## config.mk

```make
export PLATFORM = asap7
export DESIGN_NAME = axi_aw_burst_slave
export DESIGN_NICKNAME = d
export VERILOG_FILES = /design/src/rtl/axi_aw_burst_slave.sv
export SDC_FILE = /design/constraint.sdc
export NUM_CORES = 1
export LEC_CHECK = 0
export ABC_AREA = 1
export BUFFER_PORTS_ARGS = -buffer_cell BUFx3_ASAP7_75t_R
export CORE_ASPECT_RATIO = 1.25
export CORE_MARGIN = 1
export CORE_UTILIZATION = 55
export CORNER = BC
export DETAILED_ROUTE_END_ITERATION = 16
export HOLD_SLACK_MARGIN = 5.0
export PLACE_DENSITY = 0.79
export SYNTH_ARGS = -nofsm -noshare
export SYNTH_HDL_FRONTEND = slang
export SYNTH_SLANG_ARGS = --single-unit
```

## constraint.sdc

```tcl
# times in ps, capacitances in fF
create_clock -name clk -period 270 [get_ports clk]
set_clock_uncertainty 5 [all_clocks]
set_input_delay 54 -clock clk [delete_from_list [all_inputs] [get_ports clk]]
set_output_delay 54 -clock clk [all_outputs]
set_load 5 [all_outputs]
```

## src/rtl/axi_aw_burst_slave.sv

```systemverilog
// AXI write-address slave: queues AW requests in a FIFO and expands INCR bursts into beats.
// Optional AW_BP_RAND_EN adds LFSR-driven pseudo-random awready backpressure.
module axi_aw_burst_slave #(
    parameter int ID_W       = 4,
    parameter int ADDR_W     = 32,
    parameter int LEN_W      = 4,
    parameter int DEPTH      = 4,
    parameter int BEAT_BYTES = 4
) (
    input  logic                       clk,
    input  logic                       rst,
    input  logic [ID_W-1:0]            awid,
    input  logic [ADDR_W-1:0]          awaddr,
    input  logic [LEN_W-1:0]           awlen,
    input  logic                       awvalid,
    output logic                       awready,
    output logic                       bt_valid,
    input  logic                       bt_ready,
    output logic [ID_W-1:0]            bt_id,
    output logic [ADDR_W-1:0]          bt_addr,
    output logic [LEN_W-1:0]           bt_idx,
    output logic                       bt_last,
    output logic [$clog2(DEPTH):0]     fifo_cnt
);

    localparam int PTR_W = $clog2(DEPTH);
    localparam int CNT_W = PTR_W + 1;
    localparam logic [ADDR_W-1:0] STEP = ADDR_W'(BEAT_BYTES);
    localparam logic [CNT_W-1:0] FULL_CNT = CNT_W'(DEPTH);

    typedef enum logic {
        IDLE,
        BURST
    } state_t;

    state_t            state_q, state_d;
    logic              live_q, live_d;
    logic [PTR_W-1:0]  wr_ptr_q, wr_ptr_d;
    logic [PTR_W-1:0]  rd_ptr_q, rd_ptr_d;
    logic [CNT_W-1:0]  cnt_q, cnt_d;
    logic [ID_W-1:0]   id_q, id_d;
    logic [ADDR_W-1:0] addr_q, addr_d;
    logic [LEN_W-1:0]  len_q, len_d;
    logic [LEN_W-1:0]  idx_q, idx_d;
    logic              last_q, last_d;

    logic [ID_W-1:0]   id_mem   [DEPTH];
    logic [ADDR_W-1:0] addr_mem [DEPTH];
    logic [LEN_W-1:0]  len_mem  [DEPTH];

    logic push;
    logic pop;
    logic not_full;

    assign not_full = (cnt_q != FULL_CNT);

`ifdef AW_BP_RAND_EN
    logic [7:0] lfsr_q, lfsr_d;

    // Fibonacci LFSR (taps 8,6,5,4) stepping every cycle
    always_comb begin
        lfsr_d = {lfsr_q[6:0], lfsr_q[7] ^ lfsr_q[5] ^ lfsr_q[4] ^ lfsr_q[3]};
    end

    // LFSR register, reseeded on reset so the stall pattern repeats
    always_ff @(posedge clk or negedge rst) begin
        if (!rst) begin
            lfsr_q <= 8'hA5;
        end else begin
            lfsr_q <= lfsr_d;
        end
    end

    assign awready = live_q & not_full & lfsr_q[0];
`else
    assign awready = live_q & not_full;
`endif

    assign push     = awvalid & awready;
    assign bt_valid = (state_q == BURST);
    assign bt_id    = id_q;
    assign bt_addr  = addr_q;
    assign bt_idx   = idx_q;
    assign bt_last  = last_q;
    assign fifo_cnt = cnt_q;

    // Burst FSM: load head entry, step beats, chain bursts without a bubble
    always_comb begin
        logic load;
        load     = 1'b0;
        pop      = 1'b0;
        state_d  = state_q;
        id_d     = id_q;
        addr_d   = addr_q;
        len_d    = len_q;
        idx_d    = idx_q;
        last_d   = last_q;
        live_d   = 1'b1;
        unique case (state_q)
            IDLE: begin
                if (cnt_q != '0) begin
                    load    = 1'b1;
                    state_d = BURST;
                end
            end
            BURST: begin
                if (bt_ready) begin
                    if (!last_q) begin
                        idx_d  = idx_q + LEN_W'(1);
                        addr_d = addr_q + STEP;
                        last_d = ((idx_q + LEN_W'(1)) == len_q);
                    end else if (cnt_q != '0) begin
                        load = 1'b1;
                    end else begin
                        state_d = IDLE;
                    end
                end
            end
            default: state_d = IDLE;
        endcase
        if (load) begin
            pop    = 1'b1;
            id_d   = id_mem[rd_ptr_q];
            addr_d = addr_mem[rd_ptr_q];
            len_d  = len_mem[rd_ptr_q];
            idx_d  = '0;
            last_d = (len_mem[rd_ptr_q] == '0);
        end
    end

    // FIFO pointer and occupancy update; pointers wrap naturally
    always_comb begin
        wr_ptr_d = push ? wr_ptr_q + PTR_W'(1) : wr_ptr_q;
        rd_ptr_d = pop ? rd_ptr_q + PTR_W'(1) : rd_ptr_q;
        cnt_d    = cnt_q + CNT_W'(push) - CNT_W'(pop);
    end

    // Control and beat registers; reset drops any burst in flight
    always_ff @(posedge clk or negedge rst) begin
        if (!rst) begin
            state_q  <= IDLE;
            live_q   <= 1'b0;
            wr_ptr_q <= '0;
            rd_ptr_q <= '0;
            cnt_q    <= '0;
            id_q     <= '0;
            addr_q   <= '0;
            len_q    <= '0;
            idx_q    <= '0;
            last_q   <= 1'b0;
        end else begin
            state_q  <= state_d;
            live_q   <= live_d;
            wr_ptr_q <= wr_ptr_d;
            rd_ptr_q <= rd_ptr_d;
            cnt_q    <= cnt_d;
            id_q     <= id_d;
            addr_q   <= addr_d;
            len_q    <= len_d;
            idx_q    <= idx_d;
            last_q   <= last_d;
        end
    end

    // FIFO storage; contents are only meaningful below cnt_q
    always_ff @(posedge clk) begin
        if (push) begin
            id_mem[wr_ptr_q]   <= awid;
            addr_mem[wr_ptr_q] <= awaddr;
            len_mem[wr_ptr_q]  <= awlen;
        end
    end

endmodule

```

## asap7_excerpts/config.mk

```make
# From asap7/config.mk (excerpt)
# The design's config.mk overrides what is set with ?=.
export DONT_USE_CELLS          = *x1p*_ASAP7* *xp*_ASAP7*
export DONT_USE_CELLS          += SDF* ICG*
export MIN_ROUTING_LAYER       ?= M2
export MIN_CLK_ROUTING_LAYER   ?= M4
export MAX_ROUTING_LAYER       ?= M7
```

## asap7_excerpts/tech.lef

```lef
# From asap7/lef/asap7_tech_1x_201209.lef (excerpt)
LAYER M1
  TYPE ROUTING ;
  DIRECTION VERTICAL ;
  PITCH 0.036 ;
  WIDTH 0.018 ;
END M1
LAYER M2
  TYPE ROUTING ;
  DIRECTION HORIZONTAL ;
  WIDTH 0.018 ;
  PITCH 0.045 0.036 ;
END M2
LAYER M3
  TYPE ROUTING ;
  DIRECTION VERTICAL ;
  PITCH 0.036 ;
  WIDTH 0.018 ;
END M3
LAYER M4
  TYPE ROUTING ;
  DIRECTION HORIZONTAL ;
  PITCH 0.048 ;
  WIDTH 0.024 ;
END M4
LAYER M5
  TYPE ROUTING ;
  DIRECTION VERTICAL ;
  PITCH 0.048 ;
  WIDTH 0.024 ;
END M5
LAYER M6
  TYPE ROUTING ;
  DIRECTION HORIZONTAL ;
  PITCH 0.064 ;
  WIDTH 0.032 ;
END M6
LAYER M7
  TYPE ROUTING ;
  DIRECTION VERTICAL ;
  PITCH 0.064 ;
  WIDTH 0.032 ;
  TYPE ROUTING ;
  DIRECTION VERTICAL ;
END M7
# From asap7/lef/asap7sc7p5t_28_R_1x_220121a.lef (excerpt)
SITE asap7sc7p5t
  CLASS CORE ;
  SIZE 0.054 BY 0.270 ;
END asap7sc7p5t
```

## asap7_excerpts/setRC.tcl

```tcl
# From asap7/setRC.tcl (excerpt)
# kohm/um and fF/um, for estimates until the routed wires are extracted.
set_layer_rc -layer M2 -resistance 4.62311E-02 -capacitance 1.84542E-01
set_layer_rc -layer M3 -resistance 3.63251E-02 -capacitance 1.53955E-01
set_layer_rc -layer M4 -resistance 2.03083E-02 -capacitance 1.89434E-01
set_layer_rc -layer M5 -resistance 1.93005E-02 -capacitance 1.71593E-01
set_layer_rc -layer M6 -resistance 1.18619E-02 -capacitance 1.76146E-01
set_layer_rc -layer M7 -resistance 1.25311E-02 -capacitance 1.47030E-01
set_wire_rc -signal -resistance 3.23151E-02 -capacitance 1.73323E-01
set_wire_rc -clock -resistance 5.13971E-02 -capacitance 1.44549E-01
```

## asap7_excerpts/cells.lib

```liberty
/* An excerpt, not the whole library; the values are those that the flow read. Cells: for some kinds
   of gate, the type with the most instances after synthesis of the first run. Some cells of the
   worst setup path after layout of the first run are included. Delay tables are given for some arcs
   of that path, cut to the rows and columns near its slews and loads. Of an arc's conditions, only
   those that set its delay on the path are kept. All files have the units and conditions of the
   first. Everything else is left out. */
/* asap7/lib/NLDM/asap7sc7p5t_AO_RVT_FF_nldm_211120.lib.gz */
library (asap7sc7p5t_AO_RVT_FF_nldm_211120) {
  delay_model : table_lookup;
  capacitive_load_unit (1,ff);
  leakage_power_unit : "1pW";
  time_unit : "1ps";
  voltage_unit : "1V";
  input_threshold_pct_fall : 50;
  input_threshold_pct_rise : 50;
  nom_temperature : 0;
  nom_voltage : 0.77;
  output_threshold_pct_fall : 50;
  output_threshold_pct_rise : 50;
  slew_lower_threshold_pct_fall : 10;
  slew_lower_threshold_pct_rise : 10;
  slew_upper_threshold_pct_fall : 90;
  slew_upper_threshold_pct_rise : 90;
  operating_conditions (PVT_0P77V_0C) {
    process : 1;
    temperature : 0;
    voltage : 0.77;
  }
  lu_table_template (delay_template_7x7_x1) {
    variable_1 : input_net_transition;
    variable_2 : total_output_net_capacitance;
  }
  cell (AO21x1_ASAP7_75t_R) {
    area : 0.08748;
    leakage_power () {
      value : 82.0151;
    }
    pin (Y) {
      direction : output;
      function : "(A1 * A2) + (B)";
    }
    pin (A1) {
      direction : input;
      capacitance : 0.620008;
      rise_capacitance : 0.620008;
      fall_capacitance : 0.611597;
    }
    pin (A2) {
      direction : input;
      capacitance : 0.634173;
      rise_capacitance : 0.634173;
      fall_capacitance : 0.634001;
    }
    pin (B) {
      direction : input;
      capacitance : 0.634463;
      rise_capacitance : 0.626818;
      fall_capacitance : 0.634463;
    }
  }
  cell (AO21x2_ASAP7_75t_R) {
    area : 0.10206;
    pin (Y) {
      direction : output;
      function : "(A1 * A2) + (B)";
      timing () {
        related_pin : "A1";
        timing_sense : positive_unate;
        timing_type : combinational;
        cell_fall (delay_template_7x7_x1) {
          index_1 ("5, 10");
          index_2 ("1.44, 2.88, 5.76");
          values ( \
            "17.4642, 19.9547, 24.0612", \
            "18.8676, 21.3542, 25.482" \
          );
        }
      }
    }
    pin (A1) {
      direction : input;
      capacitance : 0.619635;
      rise_capacitance : 0.619635;
      fall_capacitance : 0.612907;
    }
    pin (A2) {
      direction : input;
      capacitance : 0.635558;
      rise_capacitance : 0.635482;
      fall_capacitance : 0.635558;
    }
    pin (B) {
      direction : input;
      capacitance : 0.635811;
      rise_capacitance : 0.628616;
      fall_capacitance : 0.635811;
    }
  }
}
/* asap7/lib/NLDM/asap7sc7p5t_INVBUF_RVT_FF_nldm_220122.lib.gz */
library (asap7sc7p5t_INVBUF_RVT_FF_nldm_211120) {
  lu_table_template (delay_template_7x7_x1) {
    variable_1 : input_net_transition;
    variable_2 : total_output_net_capacitance;
  }
  cell (BUFx2_ASAP7_75t_R) {
    area : 0.0729;
    leakage_power () {
      value : 86.9786;
    }
    pin (Y) {
      direction : output;
      function : "A";
    }
    pin (A) {
      direction : input;
      capacitance : 0.577042;
      rise_capacitance : 0.577042;
      fall_capacitance : 0.576706;
    }
  }
  cell (INVx1_ASAP7_75t_R) {
    area : 0.04374;
    leakage_power () {
      value : 32.6162;
    }
    pin (Y) {
      direction : output;
      function : "!A";
    }
    pin (A) {
      direction : input;
      capacitance : 0.683716;
      rise_capacitance : 0.683678;
      fall_capacitance : 0.683716;
    }
  }
  cell (INVx3_ASAP7_75t_R) {
    area : 0.0729;
    pin (Y) {
      direction : output;
      function : "!A";
      timing () {
        related_pin : "A";
        timing_sense : negative_unate;
        timing_type : combinational;
        cell_rise (delay_template_7x7_x1) {
          index_1 ("5, 10");
          index_2 ("1.44, 2.88");
          values ( \
            "4.33433, 5.65107", \
            "5.52383, 7.24391" \
          );
        }
      }
    }
    pin (A) {
      direction : input;
      capacitance : 1.95945;
      rise_capacitance : 1.95867;
      fall_capacitance : 1.95945;
    }
  }
}
/* asap7/lib/NLDM/asap7sc7p5t_SIMPLE_RVT_FF_nldm_211120.lib.gz */
library (asap7sc7p5t_SIMPLE_RVT_FF_nldm_250407) {
  lu_table_template (delay_template_7x7) {
    variable_1 : input_net_transition;
    variable_2 : total_output_net_capacitance;
  }
  cell (AND2x4_ASAP7_75t_R) {
    area : 0.1458;
    pin (Y) {
      direction : output;
      function : "(A * B)";
      timing () {
        related_pin : "A";
        timing_sense : positive_unate;
        timing_type : combinational;
        cell_rise (delay_template_7x7) {
          index_1 ("5, 10, 20");
          index_2 ("5.76, 11.52");
          values ( \
            "16.6576, 20.9702", \
            "17.6328, 21.9474", \
            "19.3491, 23.6948" \
          );
        }
      }
    }
    pin (A) {
      direction : input;
      capacitance : 1.12829;
      rise_capacitance : 1.12829;
      fall_capacitance : 1.10568;
    }
    pin (B) {
      direction : input;
      capacitance : 1.0873;
      rise_capacitance : 1.08537;
      fall_capacitance : 1.0873;
    }
  }
  cell (FAx1_ASAP7_75t_R) {
    area : 0.20412;
    pin (CON) {
      direction : output;
      function : "(!A * !B) + (!A * !CI) + (!B * !CI)";
      timing () {
        related_pin : "CI";
        timing_sense : negative_unate;
        timing_type : combinational;
        when : "(!A * B)";
        cell_rise (delay_template_7x7) {
          index_1 ("10, 20");
          index_2 ("0.72, 1.44");
          values ( \
            "14.9002, 18.8075", \
            "17.9819, 21.8717" \
          );
        }
      }
    }
    pin (SN) {
      direction : output;
      function : "(A * B * !CI) + (A * !B * CI) + (!A * B * CI) + (!A * !B * !CI)";
    }
    pin (A) {
      direction : input;
      capacitance : 2.04328;
      rise_capacitance : 2.04328;
      fall_capacitance : 2.0414;
    }
    pin (B) {
      direction : input;
      capacitance : 2.24198;
      rise_capacitance : 2.23871;
      fall_capacitance : 2.24198;
    }
    pin (CI) {
      direction : input;
      capacitance : 1.65129;
      rise_capacitance : 1.64904;
      fall_capacitance : 1.65129;
    }
  }
  cell (NOR2x1_ASAP7_75t_R) {
    area : 0.08748;
    cell_leakage_power : 45.8729;
    leakage_power () {
      value : 45.8729;
    }
    pin (Y) {
      direction : output;
      function : "(!A * !B)";
      timing () {
        related_pin : "B";
        timing_sense : negative_unate;
        timing_type : combinational;
        cell_fall (delay_template_7x7) {
          index_1 ("5, 10, 20");
          index_2 ("1.44, 2.88");
          values ( \
            "7.58798, 11.061", \
            "9.07232, 12.5792", \
            "11.4265, 15.6103" \
          );
        }
      }
    }
    pin (A) {
      direction : input;
      capacitance : 1.08944;
      rise_capacitance : 1.05275;
      fall_capacitance : 1.08944;
    }
    pin (B) {
      direction : input;
      capacitance : 1.10419;
      rise_capacitance : 1.10419;
      fall_capacitance : 1.10223;
    }
  }
  cell (XOR2x2_ASAP7_75t_R) {
    area : 0.16038;
    pin (Y) {
      direction : output;
      function : "(A * !B) + (!A * B)";
      timing () {
        related_pin : "B";
        timing_sense : non_unate;
        timing_type : combinational;
        cell_rise (delay_template_7x7) {
          index_1 ("20, 40");
          index_2 ("1.44, 2.88");
          values ( \
            "28.3523, 30.9757", \
            "32.7811, 35.3928" \
          );
        }
      }
    }
    pin (A) {
      direction : input;
      capacitance : 0.995826;
      rise_capacitance : 0.918719;
      fall_capacitance : 0.995826;
    }
    pin (B) {
      direction : input;
      capacitance : 1.08174;
      rise_capacitance : 1.08174;
      fall_capacitance : 1.0752;
    }
  }
}
/* asap7/lib/NLDM/asap7sc7p5t_SEQ_RVT_FF_nldm_220123.lib */
library (asap7sc7p5t_SEQ_RVT_FF_nldm_220123) {
  cell (DFFHQNx1_ASAP7_75t_R) {
    area : 0.2916;
    leakage_power () {
      value : 150.698;
    }
    pin (QN) {
      direction : output;
      function : "IQN";
    }
    pin (CLK) {
      direction : input;
      capacitance : 0.52201;
      rise_capacitance : 0.517449;
      fall_capacitance : 0.52201;
    }
    pin (D) {
      direction : input;
      capacitance : 0.62135;
      rise_capacitance : 0.62135;
      fall_capacitance : 0.619256;
    }
    ff (IQN,IQNN) {
      clocked_on : "CLK";
      next_state : "!D";
    }
  }
}
```

== Use of the excerpt's cells after synthesis of the first run ==
{| class="wikitable"
|+ Cells by type
! cell !! number !! area (µm²)
|-
| NOR2x1 || 236 || 20.645
|-
| AO21x1 || 226 || 19.770
|-
| DFFHQNx1 || 160 || 46.656
|-
| INVx1 || 88 || 3.849
|-
| AO21x2 || 81 || 8.267
|-
| BUFx2 || 47 || 3.426
|-
| XOR2x2 || 18 || 2.887
|-
| AND2x4 || 3 || 0.437
|-
| FAx1 || 1 || 0.204
|-
| INVx3 || 1 || 0.073
|-
| types not in the excerpt (30) || 292 || 49.164
|-
| all cells || 1153 || 155.379
|}

== Slew, load and delay along the final worst setup path of the first run ==
Loads are pin plus wire capacitance. Wire resistance can move a delay away from a plain table lookup.

* Path kind: register to register
* Launch clock arrival: 69.7 ps

{| class="wikitable"
|+ Arcs
! cell !! timing arc !! edges !! wire delay to the input (ps) !! input transition (ps) !! load (fF) !! cell delay (ps) !! output arrival (ps)
|-
| DFFASRHQNx1 || CLK->QN || rise->fall || 0.0 || 11.6 || 4.97 || 55.5 || 125.2
|-
| AND2x4 || A->Y || fall->fall || 0.5 || 38.9 || 2.27 || 23.6 || 149.2
|-
| AO21x2 || A1->Y || fall->fall || 0.2 || 7.4 || 2.05 || 19.1 || 168.5
|-
| INVx3 || A->Y || fall->rise || 0.2 || 9.9 || 2.66 || 6.9 || 175.6
|-
| AND2x4 || A->Y || rise->rise || 0.2 || 8.2 || 5.81 || 17.1 || 192.9
|-
| XOR2x2 || A->Y || rise->rise || 0.3 || 12.8 || 2.21 || 27.0 || 220.2
|-
| NOR2x1 || B->Y || rise->fall || 0.2 || 11.5 || 1.69 || 10.0 || 230.4
|-
| FAx1 || CI->CON || fall->rise || 0.1 || 19.7 || 1.11 || 20.0 || 250.5
|-
| XOR2x2 || B->Y || rise->rise || 0.1 || 29.9 || 0.96 || 29.6 || 280.2
|-
| XOR2x2 || A->Y || rise->rise || 0.1 || 7.8 || 0.70 || 23.0 || 303.2
|}

* Data arrival time: 303.3 ps
* Data required time: 321.0 ps
* Slack: 17.8 ps

==> qor.yml, run 1 <==
die:
  io_pins: 90
  start_util_pct: 55.8
  rows: 69
  die_area_um2: 354
  core_um2: 279
  fp.dieW_um: 17.0
  fp.dieH_um: 20.8
global_routing:
  grt_pass1_vias: 9627
  grt_overflow: 0
  grt_usage_pct: 10.1
  grt_max_degree: 55
  grt_pass1_wl_um: 4710
routing:
  via_per_inst: 6.85
  final_antenna_net_count: 0
  wl_per_cell_um: 1.94
  drt_iter0_drc: 178
  drt-total-wl_um: 2990
  drcViolationCount: 0
  vias: 10549
  drt_first_pass_iters: 4
placement:
  placed_cell_area_um2: 165
  dp_hpwl_um: 2020
  portBuffers: 89
  gp_congestion: 0.577
critical_path:
  path_common_cell: "XOR2x2"
  worstPathCellList: "AND2x4, AO21x2, INVx3, AND2x4, XOR2x2, NOR2x1, FAx1, XOR2x2, XOR2x2"
  critPathMaxFanout: 5
  worst-path-buf-inv: 1
  cp_slowest_cell: "DFFASRHQNx1"
  worstPathRequired_ps: 321
  path_delay_family: "XOR/XNOR gates"
  crit_type: "flop to flop"
  cp-end-kind: "flop"
  crit_arrival_ps: 303
  cp-start-kind: "flop"
  worst_path_largest_cell_delay_ps: 56
final_layout:
  final_cell_mix: "NOR2x1, AO21x1, DFFHQNx1"
  regArea_um2: 67.1
  diodes: 0
  area_growth_pct: 14.9
  finalNetCount: 1432
  fillers: 1414
  mostFrequentLayoutCell: "NOR2x1"
  multi_input_area_um2: 76.0
  drive_gt1_share_pct: 31.3
  postLayoutCellArea_um2: 179
  fin_util_pct: 64.1
timing:
  finalSetupTns_ps: 0
  tightest_slew_ps: 143
  setup_violations: 0
  slew_violations: 0
  post-route-period-util_pct: 93.4
  relSlewSlack_pct: 55.4
  fmax_ghz: 3.96
  fin_crit_ps: 252
  finalHoldViolations: 0
  rsz0062_at_grt: "false"
synthesis:
  synth_cells: 1153
  ys_types: 40
  synthTopCellsByArea: "DFFHQNx1, NOR2x1, DFFASRHQNx1"
  synthArstFlopShare_pct: 25.2
  ys_seq_area_share_pct: 43.2
  synth_top_cell_area_share_pct: 30.0
  yosys.area.top_type: "DFFHQNx1"
  yosys_register_bits: 214
  synth_area_per_cell_um2: 0.135
  ys.flop_type: "DFFHQNx1"
  synth_area_um2: 155
  yosys_warnings: 1
cts:
  htree_num_levels: 1
  cts_setup_buffers: 0
  cts_buffers: 24
  cts_sinks: 214
  clk_path_buf_depth: 3
  worstSkewPairLatency_ps: 70
  cts_resized: 0
  cts_tree: "done"
  clk_pin_slew_ps: 13
  cts_root_buf: "BUFx4"
run_status:
  status: "finished clean"
flow_run:
  cap_violations: 0
worst_hold_path:
  min_path_type: "input port to asynchronous set/reset pin"
power:
  powerDensity_nw_per_um2: 40200
  peakVddDrop_mv: 10.2
  p_leak_nw: 99.0
Yosys cell counts, types with 10 or more instances:
library cell,instances
OAI21x1,20
AOI21x1,34
AOI221x1,11
AND2x2,37
AO21x1,226
BUFx12f,10
OA21x2,13
BUFx2,47
AND3x1,12
DFFASRHQNx1,54
XOR2x2,18
INVx1,88
AO21x2,81
NOR2x1,236
DFFHQNx1,160
NAND2x1,31
sequential cells by signal (all words and copies together), names as in the netlist:
signal and flops:
addr_mem 128, bt_addr 32, id_mem 16, len_mem 16
bt_id 4, bt_idx 4, len_q 4, fifo_cnt 3
rd_ptr_q 2, wr_ptr_q 2, bt_last 1, bt_valid 1
live_q 1
where the power goes:
part	internal (W)	switching (W)	total [W]
clock	0.000484	0.000415	0.000898
combinational	0.00176	0.00171	0.00346
sequential	0.00229	0.000537	0.00282
logic make-up after synthesis:
group,after synthesis,share of synthesized area [%]
compound gates,408,26.6
fa+ha+maj,1,0.131
simple gates,343,20.3
other cells,1,0.0282
flops,214,43.2
buf+inv,168,7.86
xor+xnor,18,1.86
per-stage QoR:
step,hold slack (ps),std cells,total power (W),worst slack [ps]
3_5_place_dp,36.5,1395,0.00627,18.8
3_3_place_gp,35.6,1395,0.00624,18.8
6_report,6.30,1541,0.00719,17.8
5_1_grt,5.03,1541,0.00741,11.2
2_1_floorplan,31.9,1207,0.00582,5.91
4_1_cts,5.14,1520,0.00718,15.5
layout make-up:
cell class	count	area share [%]
Tap cell	138	2.25
Inverter	94	2.36
Multi-Input combinational cell	770	42.6
Clock buffer	39	3.00
Sequential cell	214	37.6
Clock inverter	3	0.122
Timing Repair Buffer	228	10.8
Tie cell	55	1.35
metal layers:
layer	routed length, µm	up-vias	part of all wire (%)	track usage [%]
M4	245	83	8.2	1.60
M6	0	0	0	0
M5	97	0	3.2	2.26
M7	0	-	0	0
M3	1490	524	50	20.8
M1	-	4205	-	-
M2	1150	5737	39	24.4
worst reg2reg max path, stage delays in order (launching register included):
cell         delay (ps)
DFFASRHQNx1          56
AND2x4               24
AO21x2               19
INVx3                 7
AND2x4               17
XOR2x2               27
NOR2x1               10
FAx1                 20
XOR2x2               30
XOR2x2               23
worst paths after layout:
path	start	to	slack, ps	depth (start not counted)
min in group clk	awaddr[6]	addr_mem[3][6]$_DFFE_PP_	9	3
setup / recovery	fifo_cnt[0]$_DFF_PN0_	fifo_cnt[2]$_DFF_PN0_	18	9
setup reg to reg	fifo_cnt[0]$_DFF_PN0_	fifo_cnt[2]$_DFF_PN0_	18	9
hold / removal	rst	live_q$_DFF_PN0_	6	2
max in group asynchronous	rst	bt_addr[26]$_DFFE_PN0P_	215	2
hold reg to reg	bt_id[0]$_DFFE_PN0P_	bt_id[0]$_DFFE_PN0P_	38	1
timing repair:
item | in CTS | in global routing
hold buffers | 83 | 21
endpoints found under the hold margin | 190 | 38
setup endpoints to repair | 0 | 0
No activity file was read; power rests on OpenSTA's default activity.
==> run 2: changes to the inputs <==
--- a/config.mk
+++ b/config.mk
@@ -7,7 +7,6 @@
 export LEC_CHECK = 0
 export ABC_AREA = 1
 export BUFFER_PORTS_ARGS = -buffer_cell BUFx3_ASAP7_75t_R
-export CORE_ASPECT_RATIO = 1.25
 export CORE_MARGIN = 1
 export CORE_UTILIZATION = 55
 export CORNER = BC
==> qor.yml, run 2 (synthesis results as in run 1) <==
run_status:
  status: "complete, but fails checks"
  violations: "hold timing"
routing:
  drt-total-wl_um: 3020
  wl_per_cell_um: 1.99
  drt_iter0_drc: 214
  wl_m2_um: 1200
  wl_m4_um: 342
  wl_m3_um: 1400
  drt_first_pass_iters: 3
  drcViolationCount: 0
  final_antenna_net_count: 0
  via_per_inst: 6.92
  vias: 10525
critical_path:
  cp-start-kind: "flop"
  rr_endpoint: "fifo_cnt[2]$_DFF_PN0_"
  cp-end-kind: "output port"
  worstPathCellList: "AND2x4, AO21x2, INVx3, BUFx3"
  worst_path_largest_cell_delay_ps: 56
  r2r_slack_ps: 14
  r2r-start: "fifo_cnt[0]$_DFF_PN0_"
  reg2reg_depth: 9
  crit_arrival_ps: 197
  critPathMaxFanout: 5
  crit_type: "flop to output port"
  cp_slowest_cell: "DFFASRHQNx1"
  worstPathRequired_ps: 211
cts:
  cts_sinks: 214
  clk_pin_slew_ps: 13
  cts_root_buf: "BUFx4"
  ctsHoldBuffers: 95
  worstSkewPairLatency_ps: 73
  cts_buffers: 25
  htree_num_levels: 1
  clk_path_buf_depth: 3
  cts_tree: "done"
  cts_resized: 0
  cts_setup_buffers: 0
power:
  powerDensity_nw_per_um2: 41200
  peakVddDrop_mv: 12.6
  p_leak_nw: 99.4
placement:
  dp_hpwl_um: 2020
  gp_congestion: 0.532
  portBuffers: 89
global_routing:
  grt_max_degree: 64
  grt_usage_pct: 10.4
  grt_overflow: 0
  grt_pass1_wl_um: 4790
  grt_pass1_vias: 9510
timing:
  fin_crit_ps: 256
  slew_violations: 0
  finalHoldViolations: 3
  post-route-period-util_pct: 95.0
  fmax_ghz: 3.90
  relSlewSlack_pct: 41.9
  rsz0062_at_grt: "false"
  tightest_slew_ps: 186
  setup_violations: 0
  holdWs_ps: -3.71
  finalSetupTns_ps: 0
final_layout:
  area_growth_pct: 15.0
  regArea_um2: 67.1
  final_cell_mix: "NOR2x1, AO21x1, DFFHQNx1"
  diodes: 0
  fillers: 1380
  finalNetCount: 1426
  multi_input_area_um2: 76.0
  largest_register: "addr_mem"
  mostFrequentLayoutCell: "NOR2x1"
  drive_gt1_share_pct: 31.1
  largest_reg_flops: 128
  fin_util_pct: 64.8
die:
  die_area_um2: 354
  rows: 61
  core_um2: 276
  fp.dieW_um: 18.8
  fp.dieH_um: 18.8
  start_util_pct: 56.4
  io_pins: 90
flow_run:
  cap_violations: 0
worst_hold_path:
  min_path_type: "input port to asynchronous set/reset pin"
-- run 2: changes by cell type in the layout (fill, tap and decap cells not counted) --
cell    before  now
BUFx12       0    4
BUFx3      111  103
BUFx4f       4    2
INVx3        4    2
INVx5        0    1
BUFx6f      14   12
BUFx8       22   27
INVx2        5    6
-- run 2: metrics by stage --
step / total power [W] / setup slack, ps / hold WS, ps / cell area [µm²] / cells
2_1_floorplan: 0.00582 / 5.91 / 31.9 / 158 / 1207
3_3_place_gp: 0.00625 / 19.8 / 36.3 / 164 / 1370
3_5_place_dp: 0.00628 / 17.1 / 36.3 / 164 / 1370
4_1_cts: 0.00736 / 12.1 / 5.02 / 178 / 1511
5_1_grt: 0.00759 / 6.68 / -3.60 / 179 / 1522
6_report: 0.00737 / 13.6 / -3.71 / 179 / 1522
-- run 2: area by class of cell --
class / count / share of cell area (%)
inverters: 94 / 2.36
well taps: 122 / 1.99
flip-flops and latches: 214 / 37.6
clock inverters: 3 / 0.131
tie cells: 55 / 1.35
multi-input cells: 770 / 42.5
repair buffers: 221 / 10.3
clock buffers: 43 / 3.75
-- run 2: worst max path at each step --
stage	startpoint	cells past startpoint	endpoint
global placement	bt_ready	10	fifo_cnt[2]$_DFF_PN0_
global route	fifo_cnt[0]$_DFF_PN0_	4	awready
finish	fifo_cnt[0]$_DFF_PN0_	4	awready
CTS	fifo_cnt[0]$_DFF_PN0_	4	awready
detailed placement	fifo_cnt[0]$_DFF_PN0_	9	fifo_cnt[2]$_DFF_PN0_
floorplan	bt_ready	10	fifo_cnt[2]$_DFF_PN0_
-- run 2: metal layers --
layer / vias to the layer above / share of wire [%] / GRT usage [%]
M3: 650 / 46 / 20.3
M6: 0 / 0 / 0
M2: 5590 / 40 / 26.5
M5: 0 / 2.6 / 1.88
M7: - / 0 / 0
M4: 89 / 11 / 2.30
M1: 4196 / - / -
-- run 2: critical path, delay by kind of cell, from the launching register on --
family	cells	cell delay, ps
compound gates	1	19
simple gates	1	24
flops	1	56
buf+inv	2	23
-- run 2: report_power, final --
group | leakage, nW | total [W] | internal (W) | switching, W
clock network | 5.89 | 0.00106 | 0.000632 | 0.000433
registers | 31.1 | 0.00282 | 0.00229 | 0.000535
logic | 62.4 | 0.00348 | 0.00175 | 0.00173
total | 99.4 | 0.00737 | 0.00467 | 0.00270
==> run 3: changes to the inputs <==
--- a/config.mk
+++ b/config.mk
@@ -5,7 +5,7 @@
 export SDC_FILE = /design/constraint.sdc
 export NUM_CORES = 1
 export LEC_CHECK = 0
-export ABC_AREA = 1
+export ABC_AREA = 0
 export BUFFER_PORTS_ARGS = -buffer_cell BUFx3_ASAP7_75t_R
 export CORE_MARGIN = 1
 export CORE_UTILIZATION = 55
==> qor.yml, run 3 <==
run_status:
  status: "finished clean"
global_routing:
  use_m4_pct: 2.82
  grt_overflow: 0
  gr-usage-m2_pct: 28.7
  grt_pass1_vias: 10233
  globalRoute.busiestLayer: "M2"
  grt_usage_pct: 11.5
  grt_max_degree: 96
  use_m3_pct: 22.9
  grt_pass1_wl_um: 5210
critical_path:
  worstPathRequired_ps: 329
  worst_path_largest_cell_delay_ps: 53
  reg2reg_depth: 5
  rr_endpoint: "bt_addr[28]$_DFFE_PN0P_"
  r2r-start: "bt_addr[14]$_DFFE_PN0P_"
  cp_slowest_cell: "DFFASRHQNx1"
  crit_type: "flop to flop"
  r2r_slack_ps: 29
  cp-end-kind: "flop"
  crit_arrival_ps: 300
  worstPathCellList: "OR5x1, OR3x1, OR3x1, OR5x1, OA211x2"
  critPathMaxFanout: 9
  cp-start-kind: "flop"
worst_hold_path:
  min_path_type: "input port to flop"
  min_from: "awaddr[26]"
  hold_depth: 3
  worstHoldEndpoint: "addr_mem[1][26]$_DFFE_PP_"
synthesis:
  yosys_register_bits: 214
  ys.flop_type: "DFFHQNx1"
  synth_cells: 1160
  yosys_warnings: 1
  synthArstFlopShare_pct: 25.2
  synth.most_common_cell: "AO21x1"
  synth_top_cell_area_share_pct: 30.7
  synthTopCellsByArea: "DFFHQNx1, DFFASRHQNx1, AO21x1"
  netlist_top_cells_count: "AO21x1, DFFHQNx1, INVx1"
  synth_area_per_cell_um2: 0.131
  synth_area_um2: 152
  ys_types: 36
  yosys.area.top_type: "DFFHQNx1"
  ys_seq_area_share_pct: 44.2
cts:
  clk_path_buf_depth: 3
  cts_sinks: 214
  cts_root_buf: "BUFx4"
  cts_resized: 0
  cts_buffers: 25
  clk_pin_slew_ps: 12
  htree_num_levels: 1
  cts_setup_buffers: 0
  worstSkewPairLatency_ps: 73
  cts_tree: "done"
die:
  start_util_pct: 55.7
  io_pins: 90
  rows: 61
  core_um2: 273
  fp.dieW_um: 18.6
  fp.dieH_um: 18.6
  die_area_um2: 347
final_layout:
  finalNetCount: 1421
  mostFrequentLayoutCell: "AO21x1"
  largest_register: "addr_mem"
  multi_input_area_um2: 73.2
  diodes: 0
  fillers: 1413
  final_cell_mix: "AO21x1, DFFHQNx1, BUFx3"
  largest_reg_flops: 128
  drive_gt1_share_pct: 33.0
  area_growth_pct: 16.1
  regArea_um2: 67.1
  fin_cells: 1514
routing:
  via_per_inst: 7.59
  drt_iter0_drc: 302
  final_antenna_net_count: 0
  drt-total-wl_um: 3350
  drcViolationCount: 0
  vias: 11486
  drt_first_pass_iters: 4
  wl_per_cell_um: 2.21
timing:
  finalSetupTns_ps: 0
  setup_violations: 0
  tightest_slew_ps: 130
  rsz0062_at_grt: "false"
  fmax_ghz: 4.15
  post-route-period-util_pct: 89.2
  fin_crit_ps: 241
  relSlewSlack_pct: 59.5
  finalHoldViolations: 0
  slew_violations: 0
placement:
  portBuffers: 89
  place_inst: 1378
  dp_hpwl_um: 2170
  gp_congestion: 0.547
flow_run:
  cap_violations: 0
power:
  p_leak_nw: 102
  powerDensity_nw_per_um2: 40500
  peakVddDrop_mv: 17.8
-- run 3: worst max path at each step --
stage                             from  slack (ps)  cells past startpoint                   endpoint
2_1_floorplan    fifo_cnt[1]$_DFF_PN0_           3                      9      fifo_cnt[2]$_DFF_PN0_
3_3_place_gp                   awvalid          38                      6    len_mem[1][0]$_DFFE_PP_
3_5_place_dp                   awvalid          36                      6  addr_mem[1][27]$_DFFE_PP_
4_1_cts        bt_addr[14]$_DFFE_PN0P_          32                      5    bt_addr[28]$_DFFE_PN0P_
5_1_grt        rd_ptr_q[0]$_DFFE_PN0P_          25                      5        bt_last$_DFFE_PN0P_
6_report       bt_addr[14]$_DFFE_PN0P_          29                      5    bt_addr[28]$_DFFE_PN0P_
-- run 3: cell type report --
cell class | count | area share (%)
Sequential cell | 214 | 38.0
Inverter | 115 | 2.85
Clock inverter | 2 | 0.0909
Timing Repair Buffer | 225 | 11.0
Multi-Input combinational cell | 740 | 41.5
Tap cell | 122 | 2.02
Tie cell | 55 | 1.36
Clock buffer | 41 | 3.21
-- run 3: repair_timing --
| action | in CTS | in global routing |
|---|---|---|
| hold buffers | 82 | 11 |
| endpoints found under the hold margin | 194 | 15 |
| setup endpoints to repair | 0 | 1 |
-- run 3: worst max-delay path: cells and delay by family (launching register included) --
family	cells	cell delay [ps]
compound gates	1	26
flops	1	53
simple gates	4	146
-- run 3: report_power, final --
part	switching, W	internal [W]
Sequential	0.000458	0.00227
Combinational	0.00175	0.00174
Clock	0.000428	0.000508
-- run 3: cells by family (layout without fill, tap and decap cells) --
family,count (synthesis),count (layout),synth area share (%)
AND/OR/NAND/NOR,365,365,22.1
flip-flops,214,214,44.2
other,1,55,0.0288
buffers and inverters,205,383,7.68
adder cells (fa/ha/maj),1,1,0.134
AO/OA/AOI/OAI,363,363,24.7
XOR/XNOR,11,11,1.16
-- run 3: per-layer routing --
metal	vias up	wire, µm
M7	-	0
M3	794	1590
M4	74	438
M5	0	60
M1	4345	-
M2	6273	1260
M6	0	0
-- run 3: through the flow --
| step | hold slack, ps | power [W] | worst slack, ps | util, % | area [µm²] |
|---|---|---|---|---|---|
| floorplan | 32.1 | 0.00560 | 3.38 | - | 154 |
| global placement | 36.3 | 0.00614 | 37.7 | 60.0 | 164 |
| detailed placement | 36.2 | 0.00618 | 36.4 | 60.0 | 164 |
| CTS | 5.23 | 0.00712 | 32.4 | 64.3 | 176 |
| global route | 5.01 | 0.00735 | 24.9 | 64.6 | 176 |
| finish | 6.82 | 0.00715 | 29.2 | 64.6 | 176 |
